<file path="config.mk">
export PLATFORM = asap7
export DESIGN_NAME = freq_gate_counter
export DESIGN_NICKNAME = d
export VERILOG_FILES = /design/src/rtl/freq_meter_pkg.sv /design/src/rtl/bin2bcd_seq.sv /design/src/rtl/freq_gate_counter.sv
export SDC_FILE = /design/constraint.sdc
export NUM_CORES = 1
export LEC_CHECK = 0
export ABC_AREA = 1
export ABC_CLOCK_PERIOD_IN_PS = 290
export BUFFER_PORTS_ARGS = -buffer_cell BUFx4_ASAP7_75t_R
export CAP_MARGIN = 15
export CORE_AREA = 1.5 1.5 11.9 12.1
export CORNER = BC
export DETAILED_ROUTE_END_ITERATION = 7
export DIE_AREA = 0 0 13.4 13.6
export PLACE_DENSITY = 0.79
export SYNTH_ARGS = -nofsm -noshare
export SYNTH_HDL_FRONTEND = slang
export SYNTH_SLANG_ARGS = --single-unit
</file>
<file path="constraint.sdc">
# times in ps, capacitances in fF
create_clock -name sys_clk -period 290 [get_ports sys_clk]
set_clock_uncertainty 20 [all_clocks]
set_input_delay 43.5 -clock sys_clk [delete_from_list [all_inputs] [get_ports sys_clk]]
set_output_delay 43.5 -clock sys_clk [all_outputs]
set_load 0.5 [all_outputs]
</file>
<file path="src/rtl/freq_meter_pkg.sv">
// Shared types and constants for the gated frequency meter.
// Optional BCD output path is enabled with the FREQ_BCD_OUT_EN macro.
package freq_meter_pkg;

  localparam int DEF_CNT_W      = 27;
  localparam int DEF_BCD_DIGITS = 8;
  localparam int SYNC_STAGES    = 2;

  typedef enum logic [1:0] {
    ST_WAIT  = 2'd0,
    ST_COUNT = 2'd1,
    ST_LATCH = 2'd2,
    ST_CONV  = 2'd3
  } meter_state_t;

  typedef enum logic [1:0] {
    CV_IDLE  = 2'd0,
    CV_SHIFT = 2'd1,
    CV_DONE  = 2'd2
  } conv_state_t;

  // Double-dabble digit correction applied before each left shift.
  function automatic logic [3:0] add3_digit(input logic [3:0] d);
    return (d >= 4'd5) ? (d + 4'd3) : d;
  endfunction

endpackage

</file>
<file path="src/rtl/bin2bcd_seq.sv">
// Sequential shift-add-3 binary to BCD converter: one load cycle, CNT_W shift cycles, one done cycle.
// Used by freq_gate_counter only when FREQ_BCD_OUT_EN is defined.
module bin2bcd_seq
  import freq_meter_pkg::*;
#(
  parameter int CNT_W      = DEF_CNT_W,
  parameter int BCD_DIGITS = DEF_BCD_DIGITS
) (
  input  logic                    sys_clk,
  input  logic                    reset_n,
  input  logic                    start,
  input  logic [CNT_W-1:0]        bin,
  output logic                    busy,
  output logic                    done,
  output logic [4*BCD_DIGITS-1:0] bcd
);

  localparam int BIT_W = $clog2(CNT_W + 1);

  conv_state_t             state_reg, state_next;
  logic [CNT_W-1:0]        shift_reg;
  logic [BIT_W-1:0]        bits_left_reg;
  logic [4*BCD_DIGITS-1:0] bcd_reg;
  logic [4*BCD_DIGITS-1:0] bcd_adj;

  generate
    for (genvar gi = 0; gi < BCD_DIGITS; gi++) begin : g_adj
      assign bcd_adj[gi*4 +: 4] = add3_digit(bcd_reg[gi*4 +: 4]);
    end
  endgenerate

  always_ff @(posedge sys_clk) begin
    if (!reset_n) state_reg <= CV_IDLE;
    else          state_reg <= state_next;
  end

  always_comb begin
    state_next = state_reg;
    case (state_reg)
      CV_IDLE:  if (start) state_next = CV_SHIFT;
      CV_SHIFT: if (bits_left_reg == BIT_W'(1)) state_next = CV_DONE;
      CV_DONE:  state_next = CV_IDLE;
      default:  state_next = CV_IDLE;
    endcase
  end

  always_ff @(posedge sys_clk) begin
    if (!reset_n) begin
      shift_reg     <= '0;
      bits_left_reg <= '0;
      bcd_reg       <= '0;
    end else begin
      case (state_reg)
        CV_IDLE: begin
          if (start) begin
            shift_reg     <= bin;
            bits_left_reg <= BIT_W'(CNT_W);
            bcd_reg       <= '0;
          end
        end
        CV_SHIFT: begin
          bcd_reg       <= {bcd_adj[4*BCD_DIGITS-2:0], shift_reg[CNT_W-1]};
          shift_reg     <= shift_reg << 1;
          bits_left_reg <= bits_left_reg - BIT_W'(1);
        end
        default: ;
      endcase
    end
  end

  always_comb begin
    busy = (state_reg != CV_IDLE);
    done = (state_reg == CV_DONE);
    bcd  = bcd_reg;
  end

endmodule

</file>
<file path="src/rtl/freq_gate_counter.sv">
// Counts synchronized rising edges of sig_in while gate is high and reports the count on gate fall.
// Define FREQ_BCD_OUT_EN to add the sequential BCD conversion of the result on freq_bcd.
module freq_gate_counter
  import freq_meter_pkg::*;
#(
  parameter int CNT_W      = DEF_CNT_W,
  parameter int BCD_DIGITS = DEF_BCD_DIGITS
) (
  input  logic                    sys_clk,
  input  logic                    reset_n,
  input  logic                    sig_in,
  input  logic                    gate,
  output logic [CNT_W-1:0]        freq_value,
  output logic                    freq_ovf,
  output logic [4*BCD_DIGITS-1:0] freq_bcd,
  output logic                    valid
);

  meter_state_t           state_reg, state_next;
  logic [SYNC_STAGES-1:0] sync_reg;
  logic                   sync3_reg;
  logic                   gate_d_reg;
  logic                   gate_low_seen_reg;
  logic [CNT_W-1:0]       count_reg;
  logic                   ovf_int_reg;
  logic [CNT_W-1:0]       freq_value_reg;
  logic                   freq_ovf_reg;
  logic                   sig_rise, gate_rise, gate_fall;
  logic                   latch_sel;

`ifdef FREQ_BCD_OUT_EN
  localparam logic [4*BCD_DIGITS-1:0] ALL_NINES = {BCD_DIGITS{4'h9}};
  logic                    conv_start, conv_busy, conv_done;
  logic [4*BCD_DIGITS-1:0] conv_bcd, bcd_result, freq_bcd_reg;
`endif

  // A rise only counts once gate has been seen low after reset, so a window
  // already open at reset release is never reported.
  assign sig_rise  = sync_reg[SYNC_STAGES-1] & ~sync3_reg;
  assign gate_rise = gate & ~gate_d_reg & gate_low_seen_reg;
  assign gate_fall = ~gate & gate_d_reg;

  always_ff @(posedge sys_clk) begin
    if (!reset_n) begin
      sync_reg          <= '0;
      sync3_reg         <= 1'b0;
      gate_d_reg        <= 1'b0;
      gate_low_seen_reg <= 1'b0;
    end else begin
      sync_reg   <= {sync_reg[SYNC_STAGES-2:0], sig_in};
      sync3_reg  <= sync_reg[SYNC_STAGES-1];
      gate_d_reg <= gate;
      if (!gate) gate_low_seen_reg <= 1'b1;
    end
  end

  always_ff @(posedge sys_clk) begin
    if (!reset_n) state_reg <= ST_WAIT;
    else          state_reg <= state_next;
  end

  always_comb begin
    state_next = state_reg;
    case (state_reg)
      ST_WAIT:  if (gate_rise) state_next = ST_COUNT;
      ST_COUNT: if (gate_fall) state_next = ST_LATCH;
`ifdef FREQ_BCD_OUT_EN
      ST_LATCH: state_next = ST_CONV;
      ST_CONV:  if (conv_done) state_next = ST_WAIT;
`else
      ST_LATCH: state_next = ST_WAIT;
`endif
      default:  state_next = ST_WAIT;
    endcase
  end

  always_comb begin
    valid     = 1'b0;
    latch_sel = 1'b0;
`ifdef FREQ_BCD_OUT_EN
    conv_start = 1'b0;
`endif
    case (state_reg)
      ST_LATCH: begin
        latch_sel = 1'b1;
`ifdef FREQ_BCD_OUT_EN
        conv_start = ~conv_busy;
`else
        valid = 1'b1;
`endif
      end
`ifdef FREQ_BCD_OUT_EN
      ST_CONV: valid = conv_done;
`endif
      default: ;
    endcase
  end

  // Overflow flags an edge that arrived while the counter was already all-ones.
  always_ff @(posedge sys_clk) begin
    if (!reset_n) begin
      count_reg      <= '0;
      ovf_int_reg    <= 1'b0;
      freq_value_reg <= '0;
      freq_ovf_reg   <= 1'b0;
    end else begin
      case (state_reg)
        ST_WAIT: begin
          if (gate_rise) begin
            count_reg   <= '0;
            ovf_int_reg <= 1'b0;
          end
        end
        ST_COUNT: begin
          if (!gate_fall && sig_rise) begin
            if (&count_reg) ovf_int_reg <= 1'b1;
            else            count_reg   <= count_reg + CNT_W'(1);
          end
        end
        ST_LATCH: begin
          freq_value_reg <= count_reg;
          freq_ovf_reg   <= ovf_int_reg;
        end
        default: ;
      endcase
    end
  end

  // The latch cycle presents the fresh count directly so it is stable while valid is high.
  assign freq_value = latch_sel ? count_reg   : freq_value_reg;
  assign freq_ovf   = latch_sel ? ovf_int_reg : freq_ovf_reg;

`ifdef FREQ_BCD_OUT_EN
  bin2bcd_seq #(
    .CNT_W      (CNT_W),
    .BCD_DIGITS (BCD_DIGITS)
  ) u_bin2bcd (
    .sys_clk (sys_clk),
    .reset_n (reset_n),
    .start   (conv_start),
    .bin     (count_reg),
    .busy    (conv_busy),
    .done    (conv_done),
    .bcd     (conv_bcd)
  );

  assign bcd_result = freq_ovf_reg ? ALL_NINES : conv_bcd;

  always_ff @(posedge sys_clk) begin
    if (!reset_n)   freq_bcd_reg <= '0;
    else if (valid) freq_bcd_reg <= bcd_result;
  end

  assign freq_bcd = valid ? bcd_result : freq_bcd_reg;
`else
  assign freq_bcd = '0;
`endif

endmodule

</file>
Yosys cells after proc, flatten, opt, wreduce, memory -nomap -nowiden

Cells that the tools add are included.
Widths: inputs -> output; s select.

Word-level logic and storage cells: 46
Input bits: 4
Bits in registers: 63
Output and inout port bits: 61

Bitwise logic cells: 7
Add/subtract/negate cells: 1
Reductions and logical operators: 8
Muxes and demuxes: 14
Equality and inequality tests: 7

Operator list:

| kind                  | count |
|---|---|
| $mux 27               | 4 |
| $pmux 27 s2           | 1 |
| $add 27x1->27 const B | 1 |
| $reduce_and 27->1     | 1 |
| $ne 2x2->1 const B    | 5 |
| $reduce_and 4->1      | 2 |
| $mux 1                | 5 |
| $and 1x1->1           | 4 |
| $mux 2                | 2 |
| $pmux 2 s2            | 1 |
| $not 1->1             | 3 |
| $eq 2x1->1 const B    | 1 |
| $eq 2x2->1 const B    | 1 |
| $logic_not 2->1       | 1 |
| $pmux 1 s2            | 1 |
| $reduce_and 2->1      | 1 |
| $reduce_bool 2->1     | 1 |
| $logic_and 1x1->1     | 1 |
| $logic_not 1->1       | 1 |

Logic depth before layout (Yosys ltp)

Gate-level depths: netlist (run 1).

Depth in word-level cells: 6
Gate-level depth with buffers: 10

Least setup slack after synthesis (run 1)

Ideal clock, no wire load.

Kind: register to register
From: register count_reg[0]
To: register count_reg[7]
Clock period less this slack: 256.4 ps
Arrival time: 221.5 ps
Path buffers: 1
Data required time: 255.2 ps
Stages on the path, launching flop included: 10
Setup slack: 33.6 ps
Cells stage by stage: DFFHQNx1 > NOR2x2 > NAND2x2 > NOR2x2 > NAND2x2 > OAI21x1 > NAND2x2 > BUFx6f > NAND2x1 > AOI21x1

Cells in the longest elaborated chain, start to end: 4
Elaborated cells on any way between the ends: 7
Those cells by class: add/sub (1); eq/ne (1); mux (3); reduce/logical (2)

RTL lines:

| element                  | RTL line                 | text |
|---|---|---|
| start: declaration       | freq_gate_counter.sv:24  | `logic [CNT_W-1:0] count_reg;` |
| start signal: assignment | freq_gate_counter.sv:117 | `else count_reg <= count_reg + CNT_W'(1);` |
| $add 27x1->27            | freq_gate_counter.sv:117 |  |
| $mux 27                  | freq_gate_counter.sv:116 | `if (&count_reg) ovf_int_reg <= 1'b1;` |
| $mux 27                  | freq_gate_counter.sv:115 | `if (!gate_fall && sig_rise) begin` |
| $pmux 27 s2              | freq_gate_counter.sv:107 | `case (state_reg)` |

Parallel ways exist; a longest one is shown, timed or not. The select of a mux whose other input is x is not followed.
A chain may end at the register's enable or synchronous reset.

Worst setup path in the final report (run 1)

From: register count_reg[0]
To: register count_reg[19]

Same word-level chain as after synthesis.

==> out/results.tsv, run 1 <==
stage	metric	value	unit
route	M4 routed wirelength	80	um
floorplan	Die Footprint	182	um2
power_and_ir_drop	IR drop worst, VDD	4.25	mV
setup_path	number of buffer and inverter stages on the critical path	0	
floorplan	placeable core area	106	um2
setup_path	worst path required time	304	ps
yosys	mean post-synth cell area	0.119	um2
setup_path	CP startpoint kind	flip-flop	
final_layout	share of the core filled with cells	55.4	%
setup_path	biggest fanout along the worst timing path	16	
sta	endpoints failing setup	0	
cts	depth of the CTS H-tree	3	
route	routed via count	3450	
cts	clock transition time at the flip-flop clock pins of the worst setup and hold paths	24	ps
yosys	share of flip-flops with an asynchronous set or reset	0	%
placement	cell area reported after detailed placement	57.1	um2
setup_path	endpoint of the worst register-to-register path	count_reg[19]	
setup_path	FF-to-FF setup slack	12	ps
setup_path	Crit path arrival time	292	ps
placement	PortBufs	32	
cts	PostCTS Resize Cnt	0	
floorplan	die width	13.4	um
yosys	Seq cells post-synth	63	
floorplan	site row count	38	
yosys	sequential element share of the synthesized area	34.7	%
cts	number of buffers inserted by post-CTS setup repair	0	
floorplan	I/O pin cnt	65	
final_layout	layout overhead on the synthesized area	11.1	%
yosys	top cells by area, synth	DFFHQNx1_ASAP7_75t_R 35%, NOR2x1_ASAP7_75t_R 13%, AOI21x1_ASAP7_75t_R 9.7%	
sta	shortest period the worst path allows	278	ps
sta	setup repair after global routing missed its margin	false	
outcome	run status	completed	
placement	pre-CTS setup slack	17.1	ps
yosys	share of the synthesized area in compound gates (AO/OA/AOI/OAI)	18.9	%
sta	Slew HR	69.7	%
cts	Inserted Clock Buffers	9	
floorplan	DIE HEIGHT	13.6	um
route	post-detailed-routing wire length	955	um
setup_path	Critical Path Slowest Stage Cell	DFFHQNx1_ASAP7_75t_R	
route	Avg WL per Cell	1.69	um
sta	Max Slew Vio Count	0	
yosys	synthesized-area fraction occupied by adder cells	0	%
worst_hold_path	hold path startpoint	sig_in	
route	uppermost layer routed	M5	
cts	Num Clock Sinks	63	
route	number of vias per cell after detailed routing	6.12	
final_layout	share of post-route cells with drive strength above 1	26.0	%
global_routing	wire length of the first global-routing pass	1.56	mm
route	Routed M3 length	438	um
yosys	simple-gate area share of the yosys netlist	35.7	%
yosys	share of Yosys cell area claimed by the top area cell type	34.7	%
run	count of max-cap constraint violations	0	
yosys	Synth Instances	446	
global_routing	maximum number of pins on one net before global-route repair	35	
setup_path	crit-path leading delay family	simple AND/OR/NAND/NOR gates	
yosys	top flip-flop cell by instance count after synthesis	DFFHQNx1_ASAP7_75t_R	
route	number of remaining DRC errors	0	
sta	Fin. Hold Viols	0	
route	sum of routed wire segments on M2	404	um
final_layout	layout net count	487	
sta	Slew @ Worst Pin	96.8	ps
placement	Detail Placement HPWL	731	um
route	number of DRC markers after the initial detailed-route iteration	66	
yosys	cell type with the largest total area after synthesis	DFFHQNx1_ASAP7_75t_R	
route	drt pass-1 iters	3	
setup_path	Top cell by count, worst path	NAND2x2_ASAP7_75t_R	
cts	worst skew pair latency	46	ps
sta	share of the clock period used by the worst path	95.8	%
cts	clock tree from TritonCTS	done	
setup_path	Crit. End Element	flip-flop	
sta	accumulated negative setup slack	0	ps
final_layout	number of diodes	0	
global_routing	vias in the first global route	3321	
setup_path	WS Path Type	reg -> reg	
final_layout	area of all placed cells without fillers	58.9	um2
sta	Peak Freq	3600	MHz
cts	buffer type at the clock tree root	BUFx2_ASAP7_75t_R	
route	final antenna-violating net count	0	
worst_hold_path	Endpoint, Worst Hold	sync_reg[0]	
final_layout	number of inserted filler cells in the final layout	583	
worst_hold_path	Worst Hold Path Cells	3	
yosys	count leader, synth	NOR2x1_ASAP7_75t_R	
worst_hold_path	worst min-delay path class	in -> reg	
yosys	yosys warns	1	
yosys	cell types with the highest counts after synthesis	80 x NOR2x1_ASAP7_75t_R, 63 x DFFHQNx1_ASAP7_75t_R, 53 x AND2x2_ASAP7_75t_R	
sta	Worst Setup Slack, final	12.2	ps
global_routing	global router's overall resource usage	6.57	%
setup_path	ordered cell list for the critical path	NOR2x2 -> NAND2x2 -> NOR2x2 -> NAND2x2 -> OAI21x1 -> NAND2x2 -> NAND2x1 -> OAI21x1	
yosys	XOR/XNOR share of the synthesized area	0.605	%
yosys	dominant combinational cell family by area after synthesis	simple AND/OR/NAND/NOR gates	
yosys	mapped cell area	53.0	um2
global_routing	remaining global-route overflow	0	
power_and_ir_drop	power density cells	11300	nW/um2
yosys	count of different cell masters after synthesis	21	
setup_path	CP peak stage delay	57	ps
setup_path	launch instance of the worst register-to-register path	count_reg[0]	
setup_path	worst r2r path cells	8	
floorplan	initial core utilization	49.8	%
cts	buffers from clock root to sink, at most	2	
power_and_ir_drop	leak pwr	35.9	nW
placement	placer congestion estimate	0.564	
[cell families (layout without fill, tap and decap cells)]
group	Yosys count	in the layout
and+or+nand+nor	200	200
DFF	63	63
other	1	32
buffers and inverters	87	98
AOI/OAI and AO/OA	93	93
xor gates and xnor gates	2	2
[stage by stage]
stage,total power [mW],cells,hold slack (ps)
final,0.663,564,4.74
after global routing,0.681,564,1.82
after CTS,0.665,564,3.29
after detailed placement,0.426,546,13.5
after floorplan,0.428,477,12.8
after global placement,0.425,546,13.1
[final cells by class]
class | count | area, um2 | area share, %
Timing Repair Buffer | 44 | 4.29 | 7.28
Tie cell | 32 | 1.40 | 2.38
Sequential cell | 63 | 18.4 | 31.2
Tap cell | 76 | 2.22 | 3.76
Inverter | 38 | 1.66 | 2.82
Clock buffer | 15 | 1.62 | 2.75
Multi-Input combinational cell | 295 | 29.3 | 49.7
Clock inverter | 1 | 0.0729 | 0.124
[cell usage in the layout, fill, tap and decap left out]
cell type,count
NOR2x1_ASAP7_75t_R,80
DFFHQNx1_ASAP7_75t_R,63
AND2x2_ASAP7_75t_R,53
AOI21x1_ASAP7_75t_R,44
NAND2x1_ASAP7_75t_R,40
INVx1_ASAP7_75t_R,38
TIELOx1_ASAP7_75t_R,32
BUFx4_ASAP7_75t_R,32
AO21x1_ASAP7_75t_R,29
BUFx2_ASAP7_75t_R,13
NAND3x1_ASAP7_75t_R,12
OAI21x1_ASAP7_75t_R,12
BUFx3_ASAP7_75t_R,10
NAND2x2_ASAP7_75t_R,5
AND3x1_ASAP7_75t_R,5
OA21x2_ASAP7_75t_R,5
AOI22x1_ASAP7_75t_R,3
BUFx12_ASAP7_75t_R,3
NOR2x2_ASAP7_75t_R,2
NOR3x1_ASAP7_75t_R,2
XOR2x2_ASAP7_75t_R,2
OR3x1_ASAP7_75t_R,1
BUFx4f_ASAP7_75t_R,1
INVx3_ASAP7_75t_R,1
[power by group]
group	total [mW]	internal (mW)	switching [mW]
sequential	0.345	0.335	0.00983
combinational	0.0688	0.0253	0.0435
clock	0.249	0.129	0.120
[per-layer routing]
metal	track usage (%)	up-vias
M1	-	1411
M2	15.1	1834
M3	12.8	163
M4	2.11	42
M5	2.06	0
M6	0	0
M7	0	-
[what timing repair did]
action,CTS,global route
endpoints found under the hold margin,2,0
endpoints found under the setup margin,0,0
hold buffers,2,0
[how the worst max path moves through the flow]
stage                       from              to  slack [ps]  cells past startpoint
global route        count_reg[0]   count_reg[19]           4                      8
detailed placement  count_reg[0]   count_reg[19]          17                      8
CTS                 state_reg[0]  freq_value[14]          14                      6
finish              count_reg[0]   count_reg[19]          12                      8
floorplan           count_reg[0]    count_reg[7]          34                      9
global placement    count_reg[0]   count_reg[17]          24                      8
[worst min-delay path, delay by kind of cell]
kind / cells / cell delay (ps)
simple gates: 1 / 13
buf+inv: 2 / 27
Note: power is estimated with default switching activity, not from simulation.
==> run 2, diff against run 1 <==
--- a/config.mk
+++ b/config.mk
@@ -9,10 +9,10 @@
 export ABC_CLOCK_PERIOD_IN_PS = 290
 export BUFFER_PORTS_ARGS = -buffer_cell BUFx4_ASAP7_75t_R
 export CAP_MARGIN = 15
-export CORE_AREA = 1.5 1.5 11.9 12.1
+export CORE_AREA = 1 1 11.4 11.6
 export CORNER = BC
 export DETAILED_ROUTE_END_ITERATION = 7
-export DIE_AREA = 0 0 13.4 13.6
+export DIE_AREA = 0 0 12.4 12.6
 export PLACE_DENSITY = 0.79
 export SYNTH_ARGS = -nofsm -noshare
 export SYNTH_HDL_FRONTEND = slang
==> out/results.tsv, run 2 (synthesis gave the netlist of run 1 again) <==
stage	metric	value	unit
setup_path	Crit path arrival time	212	ps
sta	Peak Freq	3630	MHz
floorplan	die width	12.4	um
final_layout	most common cell after layout, fill and taps aside	NOR2x1_ASAP7_75t_R	
route	Avg WL per Cell	1.62	um
setup_path	ordered cell list for the critical path	INVx1 -> NOR2x2 -> BUFx4f -> NOR2x1 -> AO21x1 -> BUFx4	
cts	clock tree from TritonCTS	done	
route	number of DRC markers after the initial detailed-route iteration	60	
placement	PortBufs	32	
final_layout	number of diodes	0	
final_layout	layout overhead on the synthesized area	12.3	%
final_layout	share of post-route cells with drive strength above 1	26.7	%
global_routing	vias in the first global route	3394	
route	post-detailed-routing wire length	919	um
setup_path	Critical Path Slowest Stage Cell	DFFHQNx1_ASAP7_75t_R	
global_routing	wire length of the first global-routing pass	1.54	mm
sta	Fin. Hold Viols	0	
floorplan	placeable core area	106	um2
cts	worst skew pair latency	46	ps
floorplan	I/O pin cnt	65	
cts	Inserted Clock Buffers	9	
route	number of remaining DRC errors	0	
sta	Slew @ Worst Pin	93.7	ps
power_and_ir_drop	PnR Total Power	0.681	mW
setup_path	Crit. End Element	output pin	
placement	Detail Placement HPWL	704	um
final_layout	commonest cells after routing, fill and taps aside	79 x NOR2x1_ASAP7_75t_R, 63 x DFFHQNx1_ASAP7_75t_R, 53 x AND2x2_ASAP7_75t_R	
placement	placer congestion estimate	0.574	
worst_hold_path	worst min-delay path class	in -> reg	
sta	share of the clock period used by the worst path	94.9	%
route	routed via count	3430	
sta	Max Slew Vio Count	0	
floorplan	DIE HEIGHT	12.6	um
floorplan	Die Footprint	156	um2
power_and_ir_drop	leak pwr	36.7	nW
setup_path	CP peak stage delay	41	ps
setup_path	worst path required time	227	ps
sta	shortest period the worst path allows	275	ps
global_routing	remaining global-route overflow	0	
sta	accumulated negative setup slack	0	ps
power_and_ir_drop	IR drop worst, VDD	4.62	mV
power_and_ir_drop	power density cells	11400	nW/um2
sta	Slew HR	70.7	%
outcome	run status	completed	
global_routing	global router's overall resource usage	7.55	%
run	count of max-cap constraint violations	0	
cts	buffers from clock root to sink, at most	2	
cts	buffer type at the clock tree root	BUFx2_ASAP7_75t_R	
route	final antenna-violating net count	0	
cts	depth of the CTS H-tree	3	
final_layout	layout net count	491	
floorplan	initial core utilization	49.8	%
cts	clock transition time at the flip-flop clock pins of the worst setup and hold paths	23	ps
setup_path	biggest fanout along the worst timing path	20	
setup_path	WS Path Type	reg -> out	
sta	setup repair after global routing missed its margin	false	
floorplan	site row count	38	
route	drt pass-1 iters	2	
global_routing	maximum number of pins on one net before global-route repair	37	
cts	Num Clock Sinks	63	
route	number of vias per cell after detailed routing	6.05	
setup_path	CP startpoint kind	flip-flop	
sta	endpoints failing setup	0	
==> run 2: changes by cell type in the layout (fill, tap and decap cells not counted) <==
cell / before / now
BUFx12_ASAP7_75t_R: 3 / 2
BUFx24_ASAP7_75t_R: 0 / 1
BUFx3_ASAP7_75t_R: 10 / 11
BUFx6f_ASAP7_75t_R: 0 / 2
NOR2x1_ASAP7_75t_R: 80 / 79
NOR2x2_ASAP7_75t_R: 2 / 3
==> run 2: per-stage QoR <==
stage / utilization (%) / setup WS (ps) / hold WS (ps) / area, um2 / std cells
global route: 56.0 / 3.49 / 1.49 / 59.5 / 567
detailed placement: 53.8 / 13.2 / 13.4 / 57.2 / 548
finish: 56.0 / 14.8 / 4.35 / 59.5 / 567
CTS: 55.7 / 8.44 / 3.53 / 59.2 / 565
global placement: 53.8 / 17.7 / 13.9 / 57.2 / 548
floorplan: - / 33.6 / 12.8 / 54.4 / 477
==> run 2: layout make-up <==
cell class                      instances  area [um2]
Clock buffer                           14        1.71
Clock inverter                          1      0.0729
Fill cell                             577        46.8
Inverter                               38        1.66
Multi-Input combinational cell        295        29.3
Sequential cell                        63        18.4
Tap cell                               76        2.22
Tie cell                               32        1.40
Timing Repair Buffer                   48        4.78
==> run 2: report_power, final <==
part	leakage [nW]	total (mW)	internal, mW	switching [mW]
Clock	1.44	0.263	0.143	0.119
Combinational	24.9	0.0758	0.0291	0.0467
Sequential	10.4	0.343	0.335	0.00752
Total	36.7	0.681	0.508	0.173
==> run 2: path summary, 6_finish.rpt <==
check                           cells past startpoint  slack (ps)              to    startpoint
worst max-delay path                                6          15  freq_value[11]  state_reg[0]
worst min-delay path                                3           4     sync_reg[0]        sig_in
worst max register to register                      9          22    count_reg[3]  state_reg[0]
worst min register to register                      1          14     sync_reg[1]   sync_reg[0]
==> run 2: routing by layer <==
layer | wire (um) | up-vias | global-route usage, %
M7 | 0 | - | 0
M6 | 0 | 0 | 0
M5 | 25 | 0 | 2.12
M4 | 99 | 39 | 3.13
M3 | 436 | 192 | 14.9
M2 | 358 | 1781 | 16.8
M1 | - | 1418 | -
==> run 2: critical path, delay by kind of cell, from the launching register on <==
family	cells	cell delay, ps
compound gates	1	19
buf+inv	3	65
flops	1	41
simple gates	2	34
==> run 2: what timing repair did <==
action / 4_1_cts / 5_1_grt
resized for setup: 1 / 1
hold buffers: 2 / 0
endpoints found under the setup margin: 12 / 7
setup buffers: 0 / 2
hold endpoints to repair: 2 / 0
pin swaps: 0 / 1
==> run 3, diff against run 2 <==
--- a/config.mk
+++ b/config.mk
@@ -6,7 +6,7 @@
 export NUM_CORES = 1
 export LEC_CHECK = 0
 export ABC_AREA = 1
-export ABC_CLOCK_PERIOD_IN_PS = 290
+export ABC_CLOCK_PERIOD_IN_PS = 334
 export BUFFER_PORTS_ARGS = -buffer_cell BUFx4_ASAP7_75t_R
 export CAP_MARGIN = 15
 export CORE_AREA = 1 1 11.4 11.6
==> constraint.sdc (replaced) <==
# times in ps, capacitances in fF
create_clock -name sys_clk -period 334 [get_ports sys_clk]
set_clock_uncertainty 20 [all_clocks]
set_input_delay 50.1 -clock sys_clk [delete_from_list [all_inputs] [get_ports sys_clk]]
set_output_delay 50.1 -clock sys_clk [all_outputs]
set_load 0.5 [all_outputs]
==> out/results.tsv, run 3 (synthesis gave the netlist of run 1 again) <==
stage	metric	value	unit
outcome	run status	completed	
route	number of vias per cell after detailed routing	6.07	
final_layout	layout net count	484	
route	number of DRC markers after the initial detailed-route iteration	55	
setup_path	number of buffer and inverter stages on the critical path	0	
cts	Inserted Clock Buffers	9	
run	count of max-cap constraint violations	0	
route	Avg WL per Cell	1.61	um
route	post-detailed-routing wire length	902	um
sta	Fin. Hold Viols	0	
setup_path	Crit. End Element	flip-flop	
power_and_ir_drop	leak pwr	35.7	nW
power_and_ir_drop	power density cells	9910	nW/um2
cts	buffer type at the clock tree root	BUFx2_ASAP7_75t_R	
placement	cell area reported after detailed placement	56.8	um2
setup_path	worst path required time	348	ps
sta	Worst Setup Slack, final	23.1	ps
route	final antenna-violating net count	0	
route	routed via count	3399	
sta	Max Slew Vio Count	0	
final_layout	most common cell after layout, fill and taps aside	NOR2x1_ASAP7_75t_R	
power_and_ir_drop	IR drop worst, VDD	3.26	mV
placement	PortBufs	32	
floorplan	placeable core area	106	um2
global_routing	global router's overall resource usage	7.33	%
floorplan	initial core utilization	49.8	%
final_layout	number of diodes	0	
cts	depth of the CTS H-tree	3	
global_routing	remaining global-route overflow	0	
cts	clock tree from TritonCTS	done	
final_layout	area of all placed cells without fillers	58.7	um2
sta	setup repair after global routing missed its margin	false	
placement	pre-CTS setup slack	31.0	ps
worst_hold_path	worst min-delay path class	in -> reg	
route	number of remaining DRC errors	0	
setup_path	ordered cell list for the critical path	NOR2x2 -> NAND2x2 -> NOR2x2 -> NAND2x2 -> OAI21x1 -> NAND2x2 -> NAND2x1 -> OAI21x1	
global_routing	grt M2 use	17.3	%
final_layout	number of inserted filler cells in the final layout	593	
cts	buffers from clock root to sink, at most	2	
floorplan	site row count	38	
sta	Slew HR	69.8	%
floorplan	DIE HEIGHT	12.6	um
placement	placer congestion estimate	0.563	
cts	worst skew pair latency	45	ps
sta	shortest period the worst path allows	311	ps
cts	Num Clock Sinks	63	
sta	endpoints failing setup	0	
final_layout	share of the core filled with cells	55.2	%
setup_path	biggest fanout along the worst timing path	16	
sta	Slew @ Worst Pin	96.7	ps
final_layout	Reg area	18.4	um2
route	drt pass-1 iters	4	
final_layout	commonest cells after routing, fill and taps aside	80 x NOR2x1_ASAP7_75t_R, 63 x DFFHQNx1_ASAP7_75t_R, 53 x AND2x2_ASAP7_75t_R	
floorplan	die width	12.4	um
setup_path	crit-path leading delay family	simple AND/OR/NAND/NOR gates	
final_layout	share of post-route cells with drive strength above 1	25.4	%
setup_path	WS Path Type	reg -> reg	
setup_path	CP startpoint kind	flip-flop	
sta	share of the clock period used by the worst path	93.1	%
setup_path	CP peak stage delay	57	ps
global_routing	wire length of the first global-routing pass	1.51	mm
final_layout	layout overhead on the synthesized area	10.8	%
placement	Detail Placement HPWL	692	um
cts	clock transition time at the flip-flop clock pins of the worst setup and hold paths	24	ps
sta	accumulated negative setup slack	0	ps
setup_path	Critical Path Slowest Stage Cell	DFFHQNx1_ASAP7_75t_R	
global_routing	M3 Resource Use GR	13.7	%
global_routing	maximum number of pins on one net before global-route repair	37	
floorplan	I/O pin cnt	65	
global_routing	M4 usage	2.51	%
global_routing	layer carrying the most global-route usage	M2	
setup_path	Top cell by count, worst path	NAND2x2_ASAP7_75t_R	
sta	Peak Freq	3220	MHz
floorplan	Die Footprint	156	um2
setup_path	Crit path arrival time	325	ps
final_layout	footprint of the multi-input gates	29.3	um2
global_routing	vias in the first global route	3268	
run 3: cell types whose count changed in the layout (fill, tap and decap cells not counted):
cell	before	now
BUFx2_ASAP7_75t_R	13	12
NOR2x2_ASAP7_75t_R	3	2
NOR2x1_ASAP7_75t_R	79	80
BUFx3_ASAP7_75t_R	11	6
BUFx12_ASAP7_75t_R	2	4
BUFx24_ASAP7_75t_R	1	0
BUFx6f_ASAP7_75t_R	2	1
BUFx4f_ASAP7_75t_R	1	0
run 3: tightest hold or removal path, delay by kind of cell:
family / cells / cell delay [ps]
buffers and inverters: 2 / 27
AND/OR/NAND/NOR: 1 / 13
run 3: routing by layer:
| layer | vias up | wire (um) | part of all wire, % |
|---|---|---|---|
| M7 | - | 0 | 0 |
| M6 | 0 | 0 | 0 |
| M5 | 0 | 23 | 2.5 |
| M4 | 35 | 79 | 8.8 |
| M3 | 161 | 415 | 46 |
| M2 | 1799 | 383 | 42 |
| M1 | 1404 | - | - |
run 3: final timing paths:
path                start             to  slack [ps]  cells after the start
max          count_reg[0]  count_reg[17]          23                      8
min                sig_in    sync_reg[0]          11                      3
max reg2reg  count_reg[0]  count_reg[17]          23                      8
min reg2reg   sync_reg[0]    sync_reg[1]          14                      1
run 3: stage by stage:
step                      total power [mW]  hold WS, ps  std cells
after global routing                 0.598         8.46        560
final                                0.582         10.7        560
after global placement               0.368         13.2        543
after CTS                            0.585         1.24        559
after floorplan                      0.372         12.8        477
after detailed placement             0.370         13.9        543
run 3: report_power, final:
group / total (mW) / switching, mW / internal (mW) / leakage [nW]
clock network: 0.223 / 0.102 / 0.121 / 1.40
logic: 0.0591 / 0.0378 / 0.0213 / 24.0
registers: 0.300 / 0.00848 / 0.291 / 10.4
run 3: what timing repair did:
action                                 in CTS  in global routing
hold buffers                                1                  1
gates resized for setup                     0                  0
setup buffers                               0                  0
setup endpoints to repair                   0                  0
endpoints found under the hold margin       1                  1
run 3: area by class of cell:
cell class	instances	area share (%)
clock buffers	14	2.83
inverters	38	2.83
well taps	76	3.77
multi-input cells	295	49.8
repair buffers	41	6.95
clock inverters	1	0.124
flip-flops and latches	63	31.3
tie cells	32	2.38
